## config.mk

```make
export PLATFORM = asap7
export DESIGN_NAME = instr_sequencer
export DESIGN_NICKNAME = d
export VERILOG_FILES = /design/src/rtl/robot_pkg.sv /design/src/rtl/instr_sequencer_step_timer.sv /design/src/rtl/instr_sequencer.sv
export SDC_FILE = /design/constraint.sdc
export NUM_CORES = 1
export LEC_CHECK = 0
export BUFFER_PORTS_ARGS = -buffer_cell BUFx2_ASAP7_75t_R
export CAP_MARGIN = 15
export CORE_MARGIN = 1.5
export CORE_UTILIZATION = 45
export CORNER = TC
export CTS_CLUSTER_SIZE = 24
export DETAILED_ROUTE_END_ITERATION = 6
export SETUP_SLACK_MARGIN = 10.0
export SYNTH_ARGS = -nofsm -noshare
export SYNTH_HDL_FRONTEND = slang
export SYNTH_SLANG_ARGS = --single-unit
export TNS_END_PERCENT = 20
```

## constraint.sdc

```tcl
# times in ps, capacitances in fF
create_clock -name CLOCK_50 -period 1049 [get_ports CLOCK_50]
set_input_delay 104.9 -clock CLOCK_50 [delete_from_list [all_inputs] [get_ports CLOCK_50]]
set_output_delay 104.9 -clock CLOCK_50 [all_outputs]
set_load 2 [all_outputs]
```

## src/rtl/robot_pkg.sv

```systemverilog
// Shared types for the robot controller: instruction encoding and
// sequencer state.
package robot_pkg;

  typedef enum logic [1:0] {
    FWD   = 2'b00,
    REV   = 2'b01,
    LEFT  = 2'b10,
    RIGHT = 2'b11
  } dir_t;

  // Packed so that instr_in[3:2] is torque and instr_in[1:0] is direction.
  typedef struct packed {
    logic [1:0] torque;
    dir_t       dir;
  } instr_t;

  typedef enum logic {
    IDLE = 1'b0,
    RUN  = 1'b1
  } state_t;

endpackage

```

## src/rtl/instr_sequencer_step_timer.sv

```systemverilog
// Playback period timer: counts 0..STEP_CYCLES-1 while enabled and flags
// the last cycle of each period.
module step_timer #(
  parameter int STEP_CYCLES = 50_000_000
) (
  input  logic CLOCK_50,
  input  logic reset,
  input  logic clear,
  output logic tick
);

  localparam int W = $clog2(STEP_CYCLES);

  logic [W-1:0] cnt;

  assign tick = !clear && (cnt == W'(STEP_CYCLES - 1));

  always_ff @(posedge CLOCK_50) begin
    if (reset || clear) begin
      cnt <= '0;
    end else if (tick) begin
      cnt <= '0;
    end else begin
      cnt <= cnt + W'(1);
    end
  end

endmodule

```

## src/rtl/instr_sequencer.sv

```systemverilog
// Instruction store-and-playback: records up to DEPTH direction/torque
// instructions in IDLE and replays them in order, one per step period, in RUN.
module instr_sequencer
  import robot_pkg::*;
#(
  parameter int DEPTH       = 16,
  parameter int STEP_CYCLES = 50_000_000
) (
  input  logic                       CLOCK_50,
  input  logic                       reset,
  input  logic                       save_pulse,
  input  logic                       delete_pulse,
  input  logic                       execute_pulse,
  input  logic [3:0]                 instr_in,
  output logic [1:0]                 cur_dir,
  output logic [1:0]                 cur_torque,
  output logic                       active,
  output logic                       done_pulse,
  output logic [$clog2(DEPTH+1)-1:0] count,
  output logic                       full,
  output logic                       empty
);

  localparam int CW = $clog2(DEPTH + 1);
  localparam int IW = $clog2(DEPTH);

  state_t        state;
  instr_t        mem [DEPTH];
  logic [IW-1:0] idx;
  logic [IW-1:0] next_idx;
  logic          last_slot;
  logic          timer_clear;
  logic          tick;

  // Timer is held at zero outside playback so each run starts a fresh period.
  assign timer_clear = (state != RUN);
  assign next_idx    = idx + IW'(1);
  assign last_slot   = ((CW'(idx) + CW'(1)) == count);

  step_timer #(
    .STEP_CYCLES(STEP_CYCLES)
  ) u_step_timer (
    .CLOCK_50(CLOCK_50),
    .reset   (reset),
    .clear   (timer_clear),
    .tick    (tick)
  );

  always_ff @(posedge CLOCK_50) begin
    if (reset) begin
      state      <= IDLE;
      idx        <= '0;
      count      <= '0;
      full       <= 1'b0;
      empty      <= 1'b1;
      active     <= 1'b0;
      done_pulse <= 1'b0;
      cur_dir    <= 2'b00;
      cur_torque <= 2'b00;
      for (int i = 0; i < DEPTH; i++) begin
        mem[i] <= '0;
      end
    end else begin
      done_pulse <= 1'b0;
      case (state)
        IDLE: begin
          // Strict priority: the highest pulse present claims the cycle even
          // when its own action is a no-op.
          if (execute_pulse) begin
            if (!empty) begin
              state      <= RUN;
              idx        <= '0;
              active     <= 1'b1;
              cur_dir    <= mem[0].dir;
              cur_torque <= mem[0].torque;
            end
          end else if (delete_pulse) begin
            if (!empty) begin
              count <= count - CW'(1);
              full  <= 1'b0;
              empty <= (count == CW'(1));
            end
          end else if (save_pulse) begin
            if (!full) begin
              mem[count[IW-1:0]] <= instr_t'(instr_in);
              count <= count + CW'(1);
              full  <= ((count + CW'(1)) == CW'(DEPTH));
              empty <= 1'b0;
            end
          end
        end
        RUN: begin
          if (tick) begin
            if (last_slot) begin
              state      <= IDLE;
              idx        <= '0;
              active     <= 1'b0;
              done_pulse <= 1'b1;
              cur_dir    <= 2'b00;
              cur_torque <= 2'b00;
            end else begin
              idx        <= next_idx;
              cur_dir    <= mem[next_idx].dir;
              cur_torque <= mem[next_idx].torque;
            end
          end
        end
        default: state <= IDLE;
      endcase
    end
  end

endmodule

```

==> summary.txt, run 1 <==
Route
  • Drc violations: 0
  • Routed wl M4: 100 um
  • Vias: 5374
  • Detailed Route Iter0 Violations: 100
  • M2 Routed Length: 724 um
  • WL/cell: 2.28 um
  • Routed WL: 1590 um
  • Routed Antenna Nets: 0
  • Vias per cell: 7.70
  • Pre-antenna DRT Iters: 4
  • Max layer used: M5
  • Routed wl M3: 740 um

Critical path
  • Critical path type: flip-flop to flip-flop
  • Critical path capture point type: flip-flop
  • Critical Path RT: 1107 ps
  • R2r worst-path depth: 6
  • CP max FO: 29
  • Critical Path End: cur_dir[0]$_SDFFE_PP0P_
  • FF-to-FF setup slack: 616 ps
  • Reg-to-Reg Start: idx[1]$_SDFFE_PP0P_
  • Crit path launch: idx[1]$_SDFFE_PP0P_
  • CP startpoint kind: flip-flop
  • RR Endpoint: cur_dir[0]$_SDFFE_PP0P_
  • Critical path arrival: 491 ps

Synthesis
  • Top_reg_cell synth: DFFHQNx1
  • Top post-synthesis cells by count: DFFHQNx1 (108), OA21x2 (72), INVx1 (60)
  • Syn Area/Cell: 0.130 um2
  • Cell variety after synth: 32
  • Synth area leaders: DFFHQNx1 (40%), OA21x2 (9.4%), OAI21x1 (6.7%), NAND2x1 (5.0%), AND3x1 (4.6%)
  • Post-Syn Area: 78.0 um2
  • Yosys top cell by area: DFFHQNx1
  • Syn Nets: 609
  • Sequential share of the synthesized area: 40.4%
  • FF+latch count, synth: 108
  • Most frequent cell after synthesis: DFFHQNx1
  • Synth Instances: 600
  • Top cell type's share of synthesized area: 40.4%
  • Yosys warnings: 1
  • FFs w/ async S/R, synth: 0%

Timing
  • Period utilisation layout: 41.3%
  • Fin crit period: 433 ps
  • Maximum clock rate: 2310 MHz
  • RSZ-0062 raised after global routing: false
  • Slew of the pin with the lowest slew margin: 221 ps
  • Final hold violations: 0
  • Setup Skew: 5.59 ps
  • Setup Viol. Count Final: 0
  • Setup TNS: 0 ps
  • Slew Viols, Final: 0
  • Rel. slew slack: 30.8%

Floorplan
  • Core footprint: 170 um2
  • DIE AREA: 261 um2
  • Ports: 22
  • Starting density of the core: 45.9%
  • Row count: 48
  • DIE HEIGHT: 16.2 um
  • Die X: 16.2 um

Place
  • Post-DP HPWL: 1110 um
  • PortBufs: 21
  • GPL Wtd Cong: 0.581

Worst hold path
  • Hold Path Class: input port to flip-flop
  • Worst Hold Path Cells: 3

Clock network
  • H-tree levels: 3
  • Clk buf depth: 2
  • Total CTS buffers: 9
  • Sink Count: 108
  • Reg clk slew, reported paths: 32 ps
  • Setup bufs post-CTS: 0
  • Hold Buf Count CTS: 0
  • # resized after CTS: 0
  • CTS root buffer: BUFx4
  • Clock Latency Late Sink: 69 ps
  • CTS tree: done

GRT
  • First-pass GRT wire length: 2510 um
  • Total congestion overflow: 0
  • Largest net degree at the start of global routing: 57
  • Vias in the first global route: 4836
  • All-Layer GR Usage: 7.38%

Power and ir drop
  • PnR Total Power: 0.237 mW
  • Worst vdd ir: 1010 uV
  • Power density over the cells: 2870 nW/um2
  • Leakage power: 80.7 nW

Job
  • Number of max-cap violations: 0

Final layout
  • Share of post-route cells with drive strength above 1: 29.7%
  • Fin nets: 606
  • Ant. Diodes: 0
  • Synth-to-Final Area Change: 5.96%

Outcome
  • Status: finished clean
final cells by class:
type	count	area (um2)
repair buffers	22	1.62
flip-flops and latches	108	31.5
multi-input cells	396	41.2
clock buffers	13	2.43
well taps	96	2.80
fillers	902	87.4
inverters	60	2.62
clock inverters	3	0.496
flip-flops by register name (all words and copies together), names as in the netlist:
name              flops
mem                  64
u_step_timer.cnt     26
count                 5
idx                   4
cur_dir               2
cur_torque            2
active                1
done_pulse            1
empty                 1
full                  1
state                 1
worst max-delay path, cell delays in order (launching register included):
cell,delay (ps)
DFFHQNx1,149
INVx1,105
AO32x1,53
OA211x2,38
AOI211x1,17
OA211x2,32
OA21x2,22
stage by stage:
stage                     worst slack [ps]  util, %  hold slack (ps)  cell area [um2]  std cells
after floorplan                        689        -             62.6             78.0        600
after global placement                 596     46.9             64.0             79.7        682
after detailed placement               588     46.9             64.6             79.7        682
after CTS                              624     48.6             58.6             82.7        698
after global routing                   605     48.6             57.8             82.7        698
final                                  616     48.6             61.5             82.7        698
worst min path at each step:
stage / startpoint / endpoint
2_1_floorplan: u_step_timer.cnt[6]$_SDFF_PP0_ / u_step_timer.cnt[6]$_SDFF_PP0_
3_3_place_gp: u_step_timer.cnt[6]$_SDFF_PP0_ / u_step_timer.cnt[6]$_SDFF_PP0_
3_5_place_dp: u_step_timer.cnt[6]$_SDFF_PP0_ / u_step_timer.cnt[6]$_SDFF_PP0_
4_1_cts: reset / full$_SDFFE_PP0P_
5_1_grt: reset / full$_SDFFE_PP0P_
6_report: reset / full$_SDFFE_PP0P_
metal layers:
| layer | track usage (%) | up-vias |
|---|---|---|
| M7 | 0 | - |
| M6 | 0 | 0 |
| M4 | 1.73 | 25 |
| M1 | - | 2102 |
| M3 | 13.8 | 236 |
| M2 | 18.7 | 3011 |
| M5 | 1.77 | 0 |
kinds of logic (layout without fill, tap and decap cells):
kind of cell | Yosys count | count (layout) | share of synthesized area, %
flops | 108 | 108 | 40.4
xor+xnor | 14 | 14 | 2.88
buf+inv | 96 | 98 | 6.82
compound gates | 197 | 197 | 28.1
simple gates | 185 | 185 | 21.9
where the power goes:
part / leakage [nW] / switching (mW) / internal (mW)
registers: 23.7 / 0.00299 / 0.124
clock network: 3.88 / 0.0429 / 0.0496
logic: 53.2 / 0.0107 / 0.00736
total: 80.7 / 0.0566 / 0.181
cells in the final DEF, fill, tap and decap left out, types with 3 or more instances in the layout:
| master | Yosys | final |
|---|---|---|
| NAND3x1 | 3 | 3 |
| OR4x1 | 9 | 9 |
| OA22x2 | 4 | 4 |
| AOI21x1 | 3 | 3 |
| AND2x2 | 21 | 21 |
| AND3x1 | 41 | 41 |
| OAI22x1 | 5 | 5 |
| OA211x2 | 13 | 13 |
| XOR2x2 | 4 | 4 |
| AO32x1 | 19 | 19 |
| XNOR2x2 | 10 | 10 |
| INVx1 | 60 | 60 |
| AO22x1 | 4 | 4 |
| BUFx2 | 35 | 21 |
| OR2x2 | 15 | 15 |
| DFFHQNx1 | 108 | 108 |
| OA21x2 | 72 | 72 |
| AND4x1 | 3 | 3 |
| NAND2x1 | 45 | 45 |
| OAI21x1 | 45 | 45 |
| AO21x1 | 25 | 25 |
| NOR2x1 | 3 | 3 |
| AOI211x1 | 4 | 4 |
| BUFx4 | 0 | 9 |
| OR3x1 | 32 | 32 |
| OR5x1 | 7 | 7 |
| BUFx24 | 0 | 3 |
Power figures use the tool's default switching activity.
==> run 2: changes to the inputs <==
--- a/config.mk
+++ b/config.mk
@@ -12,6 +12,7 @@
 export CORNER = TC
 export CTS_CLUSTER_SIZE = 24
 export DETAILED_ROUTE_END_ITERATION = 6
+export PLACE_DENSITY = 0.66
 export SETUP_SLACK_MARGIN = 10.0
 export SYNTH_ARGS = -nofsm -noshare
 export SYNTH_HDL_FRONTEND = slang
==> constraint.sdc (replaced) <==
# times in ps, capacitances in fF
create_clock -name CLOCK_50 -period 370 [get_ports CLOCK_50]
set_input_delay 37 -clock CLOCK_50 [delete_from_list [all_inputs] [get_ports CLOCK_50]]
set_output_delay 37 -clock CLOCK_50 [all_outputs]
set_load 2 [all_outputs]
==> summary.txt, run 2 (synthesis gave the netlist of run 1 again) <==
GRT
  • Total congestion overflow: 0
  • Largest net degree at the start of global routing: 58
  • First-pass GRT wire length: 2410 um
  • Vias in the first global route: 4843
  • All-Layer GR Usage: 7.08%

Final layout
  • Share of post-route cells with drive strength above 1: 31.6%
  • Leading cell type in the layout, fill and taps excluded: DFFHQNx1
  • Most frequent cells in the layout: DFFHQNx1 (108), OA21x2 (72), INVx1 (60), NAND2x1 (45), OAI21x1 (45)
  • Biggest regs: mem x64, u_step_timer.cnt x26, count x5
  • Ant. Diodes: 0
  • Fin nets: 622
  • Max reg flops: 64
  • Fillers: 811
  • Most flops, register: mem
  • Synth-to-Final Area Change: 6.54%
  • Final Cell Area: 83.1 um2

Place
  • GPL Wtd Cong: 0.567
  • Placed instance area: 81.2 um2
  • Post-DP HPWL: 1070 um
  • PortBufs: 21

Clock network
  • Sink Count: 108
  • Clock Latency Late Sink: 69 ps
  • Reg clk slew, reported paths: 33 ps
  • H-tree levels: 3
  • CTS root buffer: BUFx4
  • Clk buf depth: 2
  • Total CTS buffers: 9
  • Hold Buf Count CTS: 0
  • # resized after CTS: 0
  • CTS tree: done
  • Setup bufs post-CTS: 0

Power and ir drop
  • Combinational power share: 9.7%
  • Switching Power: 0.160 mW
  • Leakage power: 82.2 nW
  • Sequential power share: 59.0%
  • Worst vdd ir: 2270 uV
  • Sw Share: 26.6%
  • Clock power share: 31.3%
  • Power density over the cells: 7250 nW/um2
  • Int Pwr: 0.442 mW

Floorplan
  • Row count: 48
  • DIE AREA: 261 um2
  • Die X: 16.2 um
  • Core footprint: 170 um2
  • DIE HEIGHT: 16.2 um
  • Starting density of the core: 45.9%
  • Ports: 22

Timing
  • Maximum clock rate: 2890 MHz
  • Final hold violations: 0
  • Hold WS: 10.6 ps
  • Slew of the pin with the lowest slew margin: 215 ps
  • Fin crit period: 346 ps
  • Setup TNS: 0 ps
  • RSZ-0062 raised after global routing: false
  • Rel. slew slack: 32.9%
  • Setup Viol. Count Final: 0
  • Slew Viols, Final: 0
  • Setup Skew: 5.92 ps
  • Period utilisation layout: 93.5%

Route
  • Routed wl M3: 730 um
  • Pre-antenna DRT Iters: 4
  • Routed WL: 1520 um
  • Routed Antenna Nets: 0
  • Vias: 5382
  • Vias per cell: 7.54
  • M2 Routed Length: 649 um
  • Detailed Route Iter0 Violations: 143
  • Max layer used: M5
  • Drc violations: 0
  • Routed wl M4: 118 um
  • WL/cell: 2.12 um

Critical path
  • Critical path arrival: 407 ps
  • Critical Path RT: 431 ps
  • CP startpoint kind: flip-flop
  • CP max FO: 5
  • Critical path type: flip-flop to flip-flop
  • Critical path capture point type: flip-flop

Worst hold path
  • Hold Path Class: input port to flip-flop

Outcome
  • Status: finished clean

Job
  • Number of max-cap violations: 0
[run 2: changes by cell type in the layout (fill, tap and decap cells not counted), sizes merged]
cell,before,now
INV,62,64
BUF,35,49
[run 2: power groups by stage]
| stage | Sequential, mW | Combinational [mW] | Clock [mW] |
|---|---|---|---|
| final | 0.356 | 0.0582 | 0.189 |
| after global routing | 0.356 | 0.0610 | 0.201 |
| after CTS | 0.356 | 0.0584 | 0.191 |
| after detailed placement | 0.371 | 0.0583 | 0 |
| after global placement | 0.371 | 0.0579 | 0 |
| after floorplan | 0.369 | 0.0482 | 0 |
[run 2: through the flow]
step	utilization, %	total power [mW]	instances	setup slack [ps]
finish	48.9	0.602	714	24.2
global placement	47.7	0.429	698	32.1
detailed placement	47.7	0.429	698	27.2
global route	48.9	0.618	714	16.7
CTS	48.9	0.605	714	26.0
floorplan	-	0.417	600	12.7
[run 2: final cells by class]
cell class / count / area, um2 / area share [%]
clock buffers: 11 / 1.20 / 1.44
inverters: 60 / 2.62 / 3.16
repair buffers: 38 / 3.08 / 3.70
well taps: 96 / 2.80 / 3.37
flip-flops and latches: 108 / 31.5 / 37.9
multi-input cells: 396 / 41.2 / 49.6
clock inverters: 5 / 0.729 / 0.877
[run 2: worst paths after layout]
kind	slack, ps	cells after the start	start	end
max	24	6	u_step_timer.cnt[2]$_SDFF_PP0_	u_step_timer.cnt[23]$_SDFF_PP0_
min	11	4	execute_pulse	full$_SDFFE_PP0P_
max reg2reg	24	6	u_step_timer.cnt[2]$_SDFF_PP0_	u_step_timer.cnt[23]$_SDFF_PP0_
min reg2reg	63	3	active$_SDFFE_PP0P_	active$_SDFFE_PP0P_
[run 2: critical path: stages, from the launching register on]
cell and delay (ps):
DFFHQNx1 66, OR5x1 65, OR3x1 43, OR5x1 63, OR3x1 44, XOR2x2 39
AND2x4 18
[run 2: per-layer routing]
layer  GRT usage, %  vias to the layer above
M1                -                     2134
M2             17.4                     2940
M3             13.7                      284
M4             1.89                       24
M5             1.40                        0
M6                0                        0
M7                0                        -
==> run 3: changes to the inputs <==
--- a/config.mk
+++ b/config.mk
@@ -7,6 +7,7 @@
 export LEC_CHECK = 0
 export BUFFER_PORTS_ARGS = -buffer_cell BUFx2_ASAP7_75t_R
 export CAP_MARGIN = 15
+export CORE_ASPECT_RATIO = 1.25
 export CORE_MARGIN = 1.5
 export CORE_UTILIZATION = 45
 export CORNER = TC
@@ -16,5 +17,7 @@
 export SETUP_SLACK_MARGIN = 10.0
 export SYNTH_ARGS = -nofsm -noshare
 export SYNTH_HDL_FRONTEND = slang
+export SYNTH_HIERARCHICAL = 1
+export SYNTH_MINIMUM_KEEP_SIZE = 0
 export SYNTH_SLANG_ARGS = --single-unit
 export TNS_END_PERCENT = 20
==> summary.txt, run 3 <==
GRT
  • Largest net degree at the start of global routing: 49
  • All-Layer GR Usage: 7.44%
  • First-pass GRT wire length: 2620 um
  • Total congestion overflow: 0
  • Vias in the first global route: 5180

Place
  • DP Cell Count: 733
  • PortBufs: 21
  • Post-DP HPWL: 1220 um
  • GPL Wtd Cong: 0.604

Timing
  • Slew Viols, Final: 0
  • Maximum clock rate: 2850 MHz
  • Final hold violations: 0
  • Fin crit period: 350 ps
  • Setup Viol. Count Final: 0
  • Setup Skew: 5.29 ps
  • RSZ-0062 raised after global routing: false
  • Setup TNS: 0 ps
  • Period utilisation layout: 94.7%
  • Rel. slew slack: 42.6%
  • Slew of the pin with the lowest slew margin: 184 ps

Route
  • Detailed Route Iter0 Violations: 97
  • Vias: 5647
  • Pre-antenna DRT Iters: 4
  • Routed WL: 1660 um
  • Drc violations: 0
  • Vias per cell: 7.54
  • Routed wl M3: 859 um
  • Routed wl M4: 117 um
  • M2 Routed Length: 645 um
  • WL/cell: 2.22 um
  • Routed Antenna Nets: 0

Final layout
  • Final std cells w/o fill: 749
  • Most frequent cells in the layout: DFFHQNx1 (108), INVx1 (62), AND3x1 (52), OR3x1 (49), AO21x1 (44)
  • Max reg flops: 64
  • Most flops, register: mem
  • Leading cell type in the layout, fill and taps excluded: DFFHQNx1
  • Share of post-route cells with drive strength above 1: 28.5%
  • Final Util: 48.3%
  • Synth-to-Final Area Change: 5.29%
  • Fin nets: 643
  • Biggest regs: mem x64, u_step_timer/cnt x26, count x5
  • Ant. Diodes: 0

Clock network
  • Sink Count: 108
  • Total CTS buffers: 9
  • H-tree levels: 3
  • Clock Latency Late Sink: 70 ps
  • Setup bufs post-CTS: 0
  • Reg clk slew, reported paths: 32 ps
  • CTS tree: done
  • Clk buf depth: 2
  • CTS root buffer: BUFx4

Synthesis
  • Yosys top cell by area: DFFHQNx1
  • Post-Syn Area: 81.6 um2
  • Cell variety after synth: 44
  • Synth Instances: 630
  • Sequential share of the synthesized area: 38.6%
  • FFs w/ async S/R, synth: 0%
  • Synth area leaders: DFFHQNx1 (39%), OAI21x1 (5.7%), AND3x1 (5.6%), OR3x1 (5.3%), AO21x1 (4.8%)
  • Syn Area/Cell: 0.130 um2
  • Yosys warnings: 33
  • Top post-synthesis cells by count: DFFHQNx1 (108), INVx1 (62), AND3x1 (52)
  • Syn Nets: 639
  • Top cell type's share of synthesized area: 38.6%
  • Most frequent cell after synthesis: DFFHQNx1
  • FF+latch count, synth: 108
  • Top_reg_cell synth: DFFHQNx1

Floorplan
  • Ports: 22
  • DIE AREA: 272 um2
  • Row count: 55
  • Die X: 15.0 um
  • Core footprint: 178 um2
  • DIE HEIGHT: 18.1 um
  • Starting density of the core: 45.8%

Critical path
  • Crit path launch: u_step_timer/cnt[22]$_SDFF_PP0_
  • CP max FO: 6
  • Critical path type: flip-flop to flip-flop
  • RR Endpoint: cur_torque[0]$_SDFFE_PP0P_
  • Critical path arrival: 416 ps
  • Reg-to-Reg Start: u_step_timer/cnt[22]$_SDFF_PP0_
  • CP startpoint kind: flip-flop
  • Critical Path End: cur_torque[0]$_SDFFE_PP0P_
  • R2r worst-path depth: 8
  • Critical Path RT: 436 ps
  • FF-to-FF setup slack: 20 ps
  • Critical path capture point type: flip-flop

Job
  • Number of max-cap violations: 0

Worst hold path
  • Hold Path Class: input port to flip-flop

Power and ir drop
  • Worst vdd ir: 2080 uV
  • Power density over the cells: 7030 nW/um2
  • Leakage power: 84.0 nW

Outcome
  • Status: finished clean
==> run 3: cell count changes after synthesis, moves of 6 or more <==
cell,change
AND3x1,+11
OR3x1,+17
AO21x1,+20
BUFx3,+6
NOR2x1,+8
NAND2x1,-18
OR4x1,+13
AO32x1,-13
OR2x2,-8
OA21x2,-37
==> run 3: power by group <==
part | leakage, nW | switching, mW | internal, mW
Sequential | 23.6 | 0.00532 | 0.348
Combinational | 57.9 | 0.0292 | 0.0175
Clock | 2.46 | 0.123 | 0.0820
Total | 84.0 | 0.157 | 0.447
==> run 3: how the worst min path moves through the flow <==
stage,from,endpoint,slack (ps),cells past startpoint
2_1_floorplan,instr_in[3],mem[1][3]$_SDFFCE_PN0P_,45,1
3_3_place_gp,mem[13][0]$_SDFFCE_PN0P_,mem[13][0]$_SDFFCE_PN0P_,63,2
3_5_place_dp,active$_SDFFE_PP0P_,active$_SDFFE_PP0P_,62,1
4_1_cts,instr_in[1],mem[8][1]$_SDFFCE_PN0P_,13,2
5_1_grt,instr_in[1],mem[8][1]$_SDFFCE_PN0P_,11,2
6_report,instr_in[0],mem[11][0]$_SDFFCE_PN0P_,12,2
==> run 3: what timing repair did <==
action | in CTS | in global routing
gates resized for setup | 0 | 1
setup endpoints to repair | 0 | 2
hold buffers | 0 | 0
==> run 3: final cells by class <==
type                            count  area, um2
Clock buffer                       11       1.43
Clock inverter                      5      0.700
Fill cell                         877       92.1
Inverter                           66       2.96
Multi-Input combinational cell    412       43.2
Sequential cell                   108       31.5
Tap cell                          110       3.21
Timing Repair Buffer               37       2.93
==> run 3: cells by family (layout without fill, tap and decap cells) <==
group	after synthesis	in the layout	synth area share [%]
XOR/XNOR	16	16	3.16
AND/OR/NAND/NOR	229	229	27.3
flip-flops	108	108	38.6
AO/OA/AOI/OAI	167	167	22.5
buffers and inverters	110	119	8.49
==> run 3: layer usage <==
| metal | track usage, % | part of all wire [%] |
|---|---|---|
| M5 | 1.96 | 2.3 |
| M7 | 0 | 0 |
| M2 | 16.5 | 39 |
| M3 | 15.9 | 52 |
| M4 | 1.57 | 7.0 |
| M6 | 0 | 0 |
==> run 3: metrics by stage <==
stage	instance area (um2)	hold WS, ps	setup slack [ps]	power [mW]
after global routing	85.9	10.7	11.8	0.620
final	85.9	12.3	19.7	0.605
after detailed placement	83.8	62.2	21.5	0.415
after global placement	83.8	63.1	27.1	0.415
after CTS	85.9	13.0	18.5	0.606
after floorplan	81.6	45.2	33.8	0.407
==> run 3: critical path, stage by stage (launching register included) <==
cell      delay [ps]
DFFHQNx1          67
OR4x1             48
OR4x1             39
OR5x1             52
NOR2x1            20
AND2x2            31
NOR2x1            25
AO22x1            34
AO32x1            30
